<file path="config.mk">
export PLATFORM = ihp-sg13g2
export DESIGN_NAME = des_cipher_block_packer
export DESIGN_NICKNAME = d
export VERILOG_FILES = /design/src/rtl/des_pkg.sv /design/src/rtl/des_block_hold_reg.sv /design/src/rtl/des_cipher_block_packer.sv
export SDC_FILE = /design/constraint.sdc
export NUM_CORES = 1
export LEC_CHECK = 0
export ABC_AREA = 1
export BUFFER_PORTS_ARGS = -buffer_cell sg13g2_buf_1
export CORE_MARGIN = 20
export CORE_UTILIZATION = 45
export DETAILED_ROUTE_END_ITERATION = 16
export PLACE_DENSITY = 0.74
export SETUP_SLACK_MARGIN = 0.15
export SYNTH_ARGS = -nofsm -noshare
export SYNTH_HDL_FRONTEND = slang
export SYNTH_SLANG_ARGS = --single-unit
</file>
<file path="constraint.sdc">
create_clock -name clk -period 1.6 [get_ports clk]
set_input_delay 0.24 -clock clk [delete_from_list [all_inputs] [get_ports clk]]
set_output_delay 0.24 -clock clk [all_outputs]
set_load 0.005 [all_outputs]
</file>
<file path="src/rtl/des_pkg.sv">
// Shared DES datapath constants for the decrypt front end.
//   DES_BLOCK_W     : bits per cipher block
//   DES_BYTE_W      : bits per stream byte
//   DES_BLOCK_BYTES : bytes per cipher block
package des_pkg;

  localparam int unsigned DES_BLOCK_W     = 64;
  localparam int unsigned DES_BYTE_W      = 8;
  localparam int unsigned DES_BLOCK_BYTES = DES_BLOCK_W / DES_BYTE_W;

endpackage

</file>
<file path="src/rtl/des_block_hold_reg.sv">
// Single-entry valid/ready output register holding one cipher block and its last flag.
// Loaded only when free (empty, or being drained this cycle), so a new block can replace
// the old one at the edge it is consumed.
//   clk, rst_n                 : clock, synchronous active-low reset
//   load, load_data, load_last : write a new block (caller guarantees free=1)
//   data, valid, last          : held block towards downstream
//   ready                      : downstream takes the block this cycle
//   free                       : register may be loaded this cycle
module des_block_hold_reg
  import des_pkg::*;
(
  input  logic                   clk,
  input  logic                   rst_n,
  input  logic                   load,
  input  logic [DES_BLOCK_W-1:0] load_data,
  input  logic                   load_last,
  output logic [DES_BLOCK_W-1:0] data,
  output logic                   valid,
  output logic                   last,
  input  logic                   ready,
  output logic                   free
);

  logic [DES_BLOCK_W-1:0] data_q;
  logic                   valid_q;
  logic                   last_q;

  assign free  = !valid_q || ready;
  assign data  = data_q;
  assign valid = valid_q;
  assign last  = last_q;

  always_ff @(posedge clk) begin
    if (!rst_n) begin
      data_q  <= '0;
      valid_q <= 1'b0;
      last_q  <= 1'b0;
    end else if (load) begin
      data_q  <= load_data;
      last_q  <= load_last;
      valid_q <= 1'b1;
    end else if (ready) begin
      // Drained with no replacement; data and last keep their old values.
      valid_q <= 1'b0;
    end
  end

endmodule

</file>
<file path="src/rtl/des_cipher_block_packer.sv">
// Packs a ciphertext byte stream into 64-bit DES blocks. An assembly shift register fills
// while the hold register presents the previous block downstream. A message that ends on a
// partial block is discarded, flagged with a one-cycle frag_error pulse and counted in the
// saturating dropped_bytes counter.
//   clk, rst_n                         : clock, synchronous active-low reset
//   byte_in, byte_valid, byte_last     : input byte stream
//   byte_ready                         : byte accepted this cycle
//   block_out, block_valid, block_last : assembled block stream
//   block_ready                        : downstream takes block this cycle
//   frag_error                         : pulse, message ended on a partial block
//   dropped_bytes                      : saturating count of discarded fragment bytes
module des_cipher_block_packer
  import des_pkg::*;
#(
  parameter int unsigned BLOCK_BYTES = DES_BLOCK_BYTES,
  parameter int unsigned MSB_FIRST   = 1,
  parameter int unsigned CNT_W       = 16
) (
  input  logic                   clk,
  input  logic                   rst_n,
  input  logic [DES_BYTE_W-1:0]  byte_in,
  input  logic                   byte_valid,
  input  logic                   byte_last,
  output logic                   byte_ready,
  output logic [DES_BLOCK_W-1:0] block_out,
  output logic                   block_valid,
  output logic                   block_last,
  input  logic                   block_ready,
  output logic                   frag_error,
  output logic [CNT_W-1:0]       dropped_bytes
);

  localparam int unsigned FillW = $clog2(BLOCK_BYTES + 1);
  localparam logic [FillW-1:0] Full    = FillW'(BLOCK_BYTES);
  localparam logic [FillW-1:0] LastIdx = FillW'(BLOCK_BYTES - 1);

  logic [FillW-1:0]       cnt_q, cnt_d;
  logic [DES_BLOCK_W-1:0] asm_q, asm_d, shifted;
  logic                   asm_last_q, asm_last_d;
  logic                   frag_q, frag_d;
  logic [CNT_W-1:0]       dropped_q, dropped_d;
  logic [CNT_W:0]         drop_sum;

  logic                   load;
  logic [DES_BLOCK_W-1:0] load_data;
  logic                   load_last;
  logic                   out_free;
  logic                   byte_fire;

  // cnt_q == Full means the assembly register holds a finished block queued behind the
  // output register; no further bytes are taken until it moves.
  assign byte_ready    = rst_n && (cnt_q != Full);
  assign byte_fire     = byte_valid && byte_ready;
  assign frag_error    = frag_q;
  assign dropped_bytes = dropped_q;

  always_comb begin
    shifted = asm_q;
    if (MSB_FIRST != 0) begin
      shifted = {asm_q[DES_BLOCK_W-DES_BYTE_W-1:0], byte_in};
    end else begin
      shifted = {byte_in, asm_q[DES_BLOCK_W-1:DES_BYTE_W]};
    end
  end

  // Fragment length is cnt_q + 1, including the byte carrying byte_last.
  assign drop_sum = {1'b0, dropped_q} + (CNT_W + 1)'(cnt_q) + (CNT_W + 1)'(1);

  always_comb begin
    cnt_d      = cnt_q;
    asm_d      = asm_q;
    asm_last_d = asm_last_q;
    frag_d     = 1'b0;
    dropped_d  = dropped_q;
    load       = 1'b0;
    load_data  = asm_q;
    load_last  = asm_last_q;

    if (cnt_q == Full) begin
      if (out_free) begin
        load  = 1'b1;
        cnt_d = '0;
      end
    end else if (byte_fire) begin
      if (cnt_q == LastIdx) begin
        if (out_free) begin
          // Completed block bypasses the assembly register straight into the output.
          load      = 1'b1;
          load_data = shifted;
          load_last = byte_last;
          cnt_d     = '0;
        end else begin
          asm_d      = shifted;
          asm_last_d = byte_last;
          cnt_d      = Full;
        end
      end else if (byte_last) begin
        cnt_d     = '0;
        frag_d    = 1'b1;
        dropped_d = drop_sum[CNT_W] ? '1 : drop_sum[CNT_W-1:0];
      end else begin
        asm_d = shifted;
        cnt_d = cnt_q + FillW'(1);
      end
    end
  end

  always_ff @(posedge clk) begin
    if (!rst_n) begin
      cnt_q      <= '0;
      asm_q      <= '0;
      asm_last_q <= 1'b0;
      frag_q     <= 1'b0;
      dropped_q  <= '0;
    end else begin
      cnt_q      <= cnt_d;
      asm_q      <= asm_d;
      asm_last_q <= asm_last_d;
      frag_q     <= frag_d;
      dropped_q  <= dropped_d;
    end
  end

  des_block_hold_reg u_hold (
    .clk       (clk),
    .rst_n     (rst_n),
    .load      (load),
    .load_data (load_data),
    .load_last (load_last),
    .data      (block_out),
    .valid     (block_valid),
    .last      (block_last),
    .ready     (block_ready),
    .free      (out_free)
  );

endmodule
</file>
==> results of run 1 <==
==> area by class of cell <==
| type | instances | area share |
|---|---|---|
| sequential | 152 | 0.458 |
| clock inverter | 8 | 0.00267 |
| timing repair buffer | 197 | 0.103 |
| clock buffer | 49 | 0.0924 |
| multi-input combinational | 428 | 0.246 |
| tie | 152 | 0.0678 |
| inverter | 88 | 0.0305 |
==> placed cells by master, fill, tap and decap left out <==
| cell | netlist | routed |
|---|---|---|
| a21oi_1 | 141 | 141 |
| a21oi_2 | 11 | 11 |
| a22oi_1 | 66 | 66 |
| and3_1 | 2 | 1 |
| and3_2 | 0 | 1 |
| and4_1 | 1 | 1 |
| buf_1 | 29 | 158 |
| buf_16 | 0 | 16 |
| buf_2 | 22 | 23 |
| buf_4 | 3 | 7 |
| buf_8 | 1 | 42 |
| dfrbpq_1 | 152 | 147 |
| dfrbpq_2 | 0 | 5 |
| inv_1 | 86 | 92 |
| inv_2 | 1 | 3 |
| inv_8 | 1 | 1 |
| nand2_1 | 90 | 88 |
| nand2_2 | 2 | 4 |
| nand2b_1 | 3 | 3 |
| nand3_1 | 5 | 5 |
| nand3b_1 | 3 | 3 |
| nand4_1 | 5 | 5 |
| nor2_1 | 10 | 9 |
| nor2_2 | 2 | 3 |
| nor2b_2 | 1 | 1 |
| nor3_1 | 1 | 1 |
| nor3_2 | 1 | 1 |
| o21ai_1 | 72 | 72 |
| tiehi | 1 | 152 |
| xnor2_1 | 9 | 9 |
| xor2_1 | 3 | 3 |
==> final timing paths <==
check	cells past startpoint	slack (ns)	startpoint	endpoint
worst max register to register	11	0.21	cnt_q[0]	asm_q[7]
worst min-delay path	3	0.04	byte_in[3]	asm_q[3]
worst max-delay path	11	0.21	cnt_q[0]	asm_q[7]
worst min register to register	2	0.29	asm_last_q	asm_last_q
==> worst max-delay path, stage by stage (launching register included) <==
cell and delay [ns]:
dfrbpq_2 0.21, nand2_2 0.07, inv_1 0.06, nand3_1 0.15, inv_2 0.08, nand3b_1 0.11
nand2_1 0.08, buf_8 0.10, buf_8 0.08, buf_1 0.15, o21ai_1 0.09, a21oi_1 0.08
==> what timing repair did <==
action	CTS	global route
pin swaps	0	3
gates resized for setup	5	24
endpoints found under the setup margin	48	129
hold buffers	0	0
setup buffers	2	4
==> power breakdown <==
group / switching [mW] / internal, mW
clock: 1.31 / 2.98
sequential: 0.0604 / 5.26
combinational: 0.163 / 0.0752
total: 1.53 / 8.31
==> per-layer routing <==
layer,up-vias,part of all wire,global-route usage
Metal5,-,0.00029,0
Metal4,2,0.015,0
Metal3,68,0.45,0.125
Metal2,2544,0.54,0.192
Metal1,3135,-,-
==> sequential cells by signal, summed over array words and instances, names as in the netlist <==
register	count
frag_error	1
dropped_bytes	16
asm_last_q	1
u_hold.last	1
u_hold.data	64
u_hold.valid	1
cnt_q	4
asm_q	64
==> kinds of logic after synthesis <==
group	Yosys count	share of synthesized area
AOI/OAI and AO/OA	290	0.226
xor gates and xnor gates	12	0.0140
other	1	0.000584
and+or+nand+nor	126	0.0815
DFF	152	0.600
buffers and inverters	143	0.0782
==> through the flow <==
| stage | util | setup WS, ns |
|---|---|---|
| 6_report | 0.605 | 0.212 |
| 5_1_grt | 0.605 | 0.119 |
| 4_1_cts | 0.601 | 0.143 |
| 3_3_place_gp | 0.543 | 0.0792 |
| 2_1_floorplan | - | 0.241 |
| 3_5_place_dp | 0.543 | 0.0623 |
==> impl_metrics.csv, run 1 <==
group,metric,value,unit
status,status,"finished, violations left",
status,violations,"max-fanout violations",
job,maxCapViolCount,0,
synth,synth_cell_types,28,
setup_path,worstSetupEndpointType,"register",
cts,clock_tree.root_cell,"buf_8",
route,dr.pass1.iters,4,
synth,synth_top_area_share,0.600,
route,wire_per_inst,22.4,um
die,start_util,0.461,
cts,cts.sinks,152,
setup_path,worstPathRequired,1.84,ns
cells_and_area,layout.cells.non_filler,1074,
route,wirelength_metal2,13.0,mm
sta,fmax,721,MHz
pwr,leakage,752,nW
sta,grt_setup_unrepaired,"false",
grt,overflow,0,
route,via_per_inst,5.35,
synth,synth_area_leaders,"dfrbpq_1 (60%), a21oi_1 (10%), a22oi_1 (5.8%)",
placement,dp.cells,1011,
cts,clk_pin_slew_worst_paths,0.02,ns
route,route.detailed.drc,0,
sta,min_period_over_period,0.867,
sta,setup_violations,0,
placement,dpl_cell_area,14600,um2
sta,period_needed,1.39,ns
pwr,fin_total_pwr,9.84,mW
cells_and_area,fill_cells,1427,
synth,synth_seq_area_share,0.600,
sta,worst_pin_slew,0.237,ns
pwr,peakVddDrop,5.40,mV
setup_path,path_class,"reg2reg",
sta,fin_setup_tns,0,ns
route,via_count,5749,
cts,ctsLongestPathBuffers,3,
placement,place_hpwl,18.1,mm
setup_path,worstPathArrival,1.62,ns
grt,grt_pass1_vias,6003,
placement,io_buffer_count,96,
cells_and_area,multi_input_area,4010,um2
grt,grt_pass1_wl,38.1,mm
route,drtIter0Drc,296,
die,num_rows,43,
route,totalWireLength,24.1,mm
synth,synth.most_common_cell,"dfrbpq_1",
grt,grt_use_total,0.0775,
cells_and_area,drive_gt1_frac,0.110,
cells_and_area,insertedDiodeCount,0,
cells_and_area,final_nets,1081,
grt,grt_antenna_before_repair,0,
route,wl_metal4,353,um
sta,hold_slack,0.0441,ns
die,die_width,206,um
synth,synthTopCellsByCount,"dfrbpq_1 (152), a21oi_1 (141), nand2_1 (90)",
route,antenna_left,0,
synth,avgSynthCellArea,17.2,um2
synth,synth_warnings,1,
cts,cts_tree,"built",
sta,clock_skew,0.00505,ns
synth,synth-seq-cells,152,
sta,drv_fanout,1,
sta,maxSlewViolCount,0,
sta,relSlewSlack,0.905,
die,core,26900,um2
placement,gp_congestion,0.511,
synth,synthCells,724,
worst_hold_path,min_path_type,"in2reg",
cts,numCtsBuffers,49,
cells_and_area,seq_area,7460,um2
setup_path,cp-start-kind,"register",
die,dieArea,42500,um2
synth,ys.flop_type,"dfrbpq_1",
die,die_h,206,um
pwr,pwr_density_cell,604,nW/um2
synth,yosys.area.top_type,"dfrbpq_1",
cells_and_area,stdcell_area,16300,um2
route,wl_metal3,10.8,mm
cts,htree_levels,5,
cts,clk_latency,0.37,ns
synth,syn_area,12400,um2
setup_path,crit_fanout,8,
die,tap_cells,0,
cells_and_area,layout-area-overhead-vs-synth,31.1,%
sta,hold_viol,0,
grt,grt_max_degree,17,
die,io_pins,97,
Note: power is estimated with default switching activity, not from simulation.
==> inputs of run 2 (changes only) <==
--- a/config.mk
+++ b/config.mk
@@ -6,7 +6,7 @@
 export NUM_CORES = 1
 export LEC_CHECK = 0
 export ABC_AREA = 1
-export BUFFER_PORTS_ARGS = -buffer_cell sg13g2_buf_1
+export BUFFER_PORTS_ARGS = -buffer_cell sg13g2_buf_4
 export CORE_MARGIN = 20
 export CORE_UTILIZATION = 45
 export DETAILED_ROUTE_END_ITERATION = 16
==> run 2 against run 1 <==
The run still ends with max-fanout violations unresolved. Sequential share of layout area shrank 1.6 points. First-iteration DRC count shrank 17%. Die area did not move. Register-to-register slack hardly changed. Setup slack improved by 0.014 ns.
==> impl_metrics.csv, run 2 (synthesis gave the netlist of run 1 again) <==
group,metric,value,unit
cells_and_area,final_common_cell,"tiehi",
route,antenna_left,0,
setup_path,slowest_stage,"dfrbpq_2",
setup_path,slowest_delay,0.20,ns
pwr,leakage,741,nW
setup_path,worstPathRequired,1.84,ns
cts,ctsLongestPathBuffers,3,
die,tap_cells,0,
grt,grt_pass1_vias,5947,
setup_path,critPathBufInv,2,
route,route.detailed.drc,0,
cts,numCtsBuffers,49,
die,start_util,0.461,
sta,drv_fanout,1,
placement,io_buffer_count,96,
pwr,power_frac_clock,0.434,
grt,grt_max_degree,17,
grt,grt_antenna_before_repair,0,
setup_path,worstPathArrival,1.62,ns
setup_path,worstSetupEndpointType,"register",
sta,fmax,728,MHz
sta,grt_setup_unrepaired,"false",
grt,overflow,0,
route,via_per_inst,5.39,
die,die_h,206,um
cells_and_area,insertedDiodeCount,0,
route,drtIter0Drc,245,
die,num_rows,43,
cts,clk_pin_slew_worst_paths,0.03,ns
setup_path,path_cells,"nor2_1 -> o21ai_1 -> nand2_1 -> nand2_1 -> nand2_2 -> nand2_1 -> nand3_1 -> nor2b_2 -> nand4_1 -> buf_4 -> buf_2 -> a21oi_2",
status,status,"finished, violations left",
sta,worst_pin_slew,0.242,ns
die,dieArea,42500,um2
die,io_pins,97,
sta,fin_setup_tns,0,ns
cells_and_area,seq_area,7460,um2
worst_hold_path,min_path_type,"in2reg",
die,die_width,206,um
route,wire_per_inst,22.9,um
route,dr.pass1.iters,4,
sta,setup_violations,0,
job,maxCapViolCount,0,
sta,maxSlewViolCount,0,
cells_and_area,multi_input_area,4010,um2
pwr,swShare,0.155,
sta,hold_viol,0,
pwr,peakVddDrop,22.8,mV
placement,place_hpwl,18.4,mm
cts,clock_tree.root_cell,"buf_8",
pwr,p_int,8.32,mW
sta,relSlewSlack,0.903,
pwr,fin_total_pwr,9.85,mW
cells_and_area,final_nets,1075,
die,core,26900,um2
placement,gp_congestion,0.512,
setup_path,crit_fanout,5,
status,violations,"max-fanout violations",
cts,cts_tree,"built",
setup_path,cp-start-kind,"register",
pwr,pwr-share-seq,0.540,
route,via_count,5761,
cells_and_area,drive_gt1_frac,0.199,
grt,grt_use_total,0.0782,
pwr,pwr_density_cell,583,nW/um2
setup_path,path_class,"reg2reg",
cts,cts_hold_buf,0,
grt,grt_pass1_wl,38.4,mm
cells_and_area,layout_common_cells,"tiehi (152), dfrbpq_1 (147), a21oi_1 (140)",
cells_and_area,fill_cells,1372,
pwr,combPwrFrac,0.026,
cells_and_area,layout-area-overhead-vs-synth,35.9,%
setup_path,cpMostUsedCell,"nand2_1",
setup_path,cpLargestDelayFamily,"simple AND/OR/NAND/NOR gates",
route,totalWireLength,24.5,mm
cts,cts.sinks,152,
cts,htree_levels,5,
cts,clk_latency,0.37,ns
sta,period_needed,1.37,ns
sta,min_period_over_period,0.859,
sta,clock_skew,0.00634,ns
pwr,switchingPower,1.52,mW
run 2: timing repair:
action	in CTS	in global routing
setup endpoints to repair	56	127
gates resized for setup	8	35
setup buffers	1	3
pin swaps	0	4
run 2: power groups by stage:
| stage | logic [mW] | clock network (mW) | registers [mW] |
|---|---|---|---|
| 6_report | 0.254 | 4.28 | 5.32 |
| 5_1_grt | 0.287 | 4.49 | 5.32 |
| 4_1_cts | 0.243 | 4.31 | 5.31 |
| 3_5_place_dp | 0.241 | 0 | 5.36 |
| 3_3_place_gp | 0.235 | 0 | 5.35 |
| 2_1_floorplan | 0.166 | 0 | 5.33 |
run 2: stage by stage:
step / util / area [um2] / std cells / hold slack (ns) / setup slack [ns]
6_report: 0.627 / 16900 / 1068 / 0.0395 / 0.226
5_1_grt: 0.627 / 16900 / 1068 / 0.0198 / 0.130
4_1_cts: 0.622 / 16700 / 1065 / 0.0211 / 0.0957
3_5_place_dp: 0.564 / 15200 / 1007 / 0.288 / 0.0637
3_3_place_gp: 0.564 / 15200 / 1007 / 0.281 / 0.101
2_1_floorplan: - / 13500 / 875 / 0.267 / 0.241
run 2: area by class of cell:
| class | instances | share of cell area |
|---|---|---|
| flip-flops and latches | 152 | 0.442 |
| multi-input cells | 428 | 0.238 |
| repair buffers | 191 | 0.134 |
| clock buffers | 49 | 0.0891 |
| tie cells | 152 | 0.0654 |
| inverters | 88 | 0.0295 |
| clock inverters | 8 | 0.00258 |
run 2: worst reg2reg max path, delay by kind of cell, from the launching register on:
family                 cells  stage delay [ns]
buffers and inverters      2             0.23
AO/OA/AOI/OAI              2             0.20
AND/OR/NAND/NOR            8             0.64
flip-flops                 1             0.20
run 2: worst paths after layout:
kind / from / endpoint / slack (ns) / depth (start not counted)
max: cnt_q[0] / dropped_bytes[7] / 0.23 / 12
min: byte_in[0] / asm_q[0] / 0.04 / 3
max reg2reg: cnt_q[0] / dropped_bytes[7] / 0.23 / 12
min reg2reg: asm_last_q / asm_last_q / 0.29 / 2
run 2: routing by layer:
layer	up-vias	wire, um	global-route usage	part of all wire
Metal4	0	473	0	0.019
Metal1	3120	-	-	-
Metal3	71	10900	0.126	0.45
Metal5	-	0	0	0
Metal2	2570	13100	0.195	0.53
==> inputs of run 3 (changes only) <==
--- a/config.mk
+++ b/config.mk
@@ -6,11 +6,11 @@
 export NUM_CORES = 1
 export LEC_CHECK = 0
 export ABC_AREA = 1
-export BUFFER_PORTS_ARGS = -buffer_cell sg13g2_buf_4
 export CORE_MARGIN = 20
 export CORE_UTILIZATION = 45
 export DETAILED_ROUTE_END_ITERATION = 16
-export PLACE_DENSITY = 0.74
+export DONT_BUFFER_PORTS = 1
+export PLACE_DENSITY = 0.69
 export SETUP_SLACK_MARGIN = 0.15
 export SYNTH_ARGS = -nofsm -noshare
 export SYNTH_HDL_FRONTEND = slang
==> run 3 against run 2 <==
The run ends with negative hold slack, max-fanout violations unresolved. Utilization is 4.5 points lower. Clock skew is 0.0020 ns lower. Critical endpoint is now dropped_bytes[15]. Via count is 4.9% lower. First-iteration DRC count is 12% higher.
==> impl_metrics.csv, run 3 (synthesis gave the netlist of run 1 again) <==
group,metric,value,unit
placement,dp.cells,898,
pwr,switchingPower,1.52,mW
cells_and_area,final_common_cell,"tiehi",
grt,top_usage_layer,"Metal2",
setup_path,path_cells,"nor2_1 -> nand2_2 -> inv_2 -> nor2_2 -> nand2_2 -> inv_4 -> nand3_1 -> a21oi_2 -> nand4_1 -> buf_2 -> inv_1 -> nand2_1 -> a21oi_1",
grt,grt_use_total,0.0785,
pwr,pwr-share-seq,0.540,
setup_path,worstPathRequired,1.84,ns
setup_path,crit_fanout,5,
setup_path,worstSetupEndpointType,"register",
sta,fmax,730,MHz
setup_path,cp-start-kind,"register",
pwr,fin_total_pwr,9.84,mW
route,antenna_left,0,
grt,grt_max_degree,70,
cells_and_area,layout-area-overhead-vs-synth,26.0,%
setup_path,worstPathArrival,1.61,ns
sta,hold_slack,-0.0306,ns
setup_path,slowest_stage,"dfrbpq_2",
cells_and_area,layout.cells.non_filler,977,
cells_and_area,insertedDiodeCount,0,
sta,drv_fanout,2,
grt,grt_pass1_wl,37.8,mm
cells_and_area,final_nets,984,
setup_path,path_class,"reg2reg",
pwr,peakVddDrop,16.3,mV
die,die_width,206,um
grt,grt_antenna_before_repair,0,
cts,clk_latency,0.37,ns
setup_path,cpMostUsedCell,"nand2_2",
route,drtIter0Drc,275,
grt,overflow,0,
cts,htree_levels,5,
sta,relSlewSlack,0.865,
cells_and_area,multi_input_area,4020,um2
sta,setup_violations,0,
die,tap_cells,0,
grt,use_metal2,0.192,
job,maxCapViolCount,0,
sta,grt_setup_unrepaired,"true",
die,io_pins,97,
die,num_rows,43,
cells_and_area,drive_gt1_frac,0.126,
route,via_count,5480,
sta,clock_skew,0.00435,ns
status,violations,"negative hold slack, max-fanout violations",
setup_path,slowest_delay,0.20,ns
grt,metal3_usage,0.129,
route,wire_per_inst,25.1,um
grt,grt_pass1_vias,5583,
route,via_per_inst,5.61,
cts,cts.sinks,152,
cts,ctsLongestPathBuffers,3,
route,dr.pass1.iters,4,
status,status,"finished, violations left",
placement,place_hpwl,17.7,mm
cells_and_area,fill_cells,1400,
cts,numCtsBuffers,49,
sta,fin_setup_tns,0,ns
sta,worst_pin_slew,0.339,ns
cts,clk_pin_slew_worst_paths,0.03,ns
cells_and_area,seq_area,7450,um2
die,start_util,0.461,
placement,gp_congestion,0.517,
route,route.detailed.drc,0,
die,core,26900,um2
worst_hold_path,min_path_type,"in2reg",
placement,io_buffer_count,0,
cells_and_area,layout_common_cells,"tiehi (152), dfrbpq_1 (148), a21oi_1 (141)",
pwr,power_frac_clock,0.436,
pwr,p_int,8.32,mW
sta,hold_viol,53,
pwr,pwr_density_cell,628,nW/um2
pwr,combPwrFrac,0.023,
grt,use_metal4,0,
sta,maxSlewViolCount,0,
pwr,leakage,797,nW
pwr,swShare,0.155,
cts,clock_tree.root_cell,"buf_8",
cts,cts_tree,"built",
sta,period_needed,1.37,ns
sta,min_period_over_period,0.857,
die,dieArea,42500,um2
route,totalWireLength,24.5,mm
die,die_h,206,um
run 3: cell count changes in the layout (fill, tap and decap cells not counted), moves of 2 or more:
cell | before | now
buf_4 | 100 | 5
dlygate4sd3_1 | 0 | 11
buf_1 | 58 | 49
inv_1 | 92 | 90
nand2_1 | 88 | 86
nand2_2 | 4 | 6
run 3: path summary, 6_finish.rpt:
check	cells after the start	endpoint	from	slack (ns)
min	2	asm_q[37]	rst_n	-0.03
max	13	dropped_bytes[15]	cnt_q[1]	0.23
min reg2reg	2	asm_last_q	asm_last_q	0.29
max reg2reg	13	dropped_bytes[15]	cnt_q[1]	0.23
run 3: area by class of cell:
type                            instances  share of cell area
Sequential cell                       152               0.476
Clock buffer                           49              0.0961
Clock inverter                          8             0.00278
Inverter                               88              0.0322
Tie cell                              152              0.0705
Multi-Input combinational cell        428               0.257
Timing Repair Buffer                  100              0.0656
run 3: metal layers:
metal | wire length (um) | share of wire
Metal5 | 7 | 0.00029
Metal4 | 289 | 0.012
Metal3 | 11400 | 0.46
Metal2 | 12900 | 0.53
run 3: power by group through the flow:
stage          combinational (mW)  clock (mW)  sequential (mW)
6_report                    0.229        4.29             5.32
5_1_grt                     0.261        4.52             5.32
4_1_cts                     0.210        4.33             5.31
3_5_place_dp                0.192           0             5.36
3_3_place_gp                0.187           0             5.35
2_1_floorplan               0.166           0             5.33
run 3: critical path: cells and delay by family (launching register included):
family / cells / cell delay, ns
simple gates: 7 / 0.59
buf+inv: 4 / 0.24
compound gates: 2 / 0.21
flops: 1 / 0.20
run 3: timing repair:
item | CTS | global route
hold endpoints to repair | 13 | 15
pin swaps | 1 | 6
cloned | 0 | 0
hold buffers | 9 | 2
setup buffers | 5 | 6
resized for setup | 9 | 32
endpoints found under the setup margin | 69 | 125
run 3: through the flow:
stage	worst slack [ns]	cell area, um2	util
6_report	0.229	15700	0.582
3_3_place_gp	0.151	13700	0.510
4_1_cts	0.146	15500	0.575
2_1_floorplan	0.241	13500	-
5_1_grt	0.134	15700	0.582
3_5_place_dp	0.0558	13700	0.510
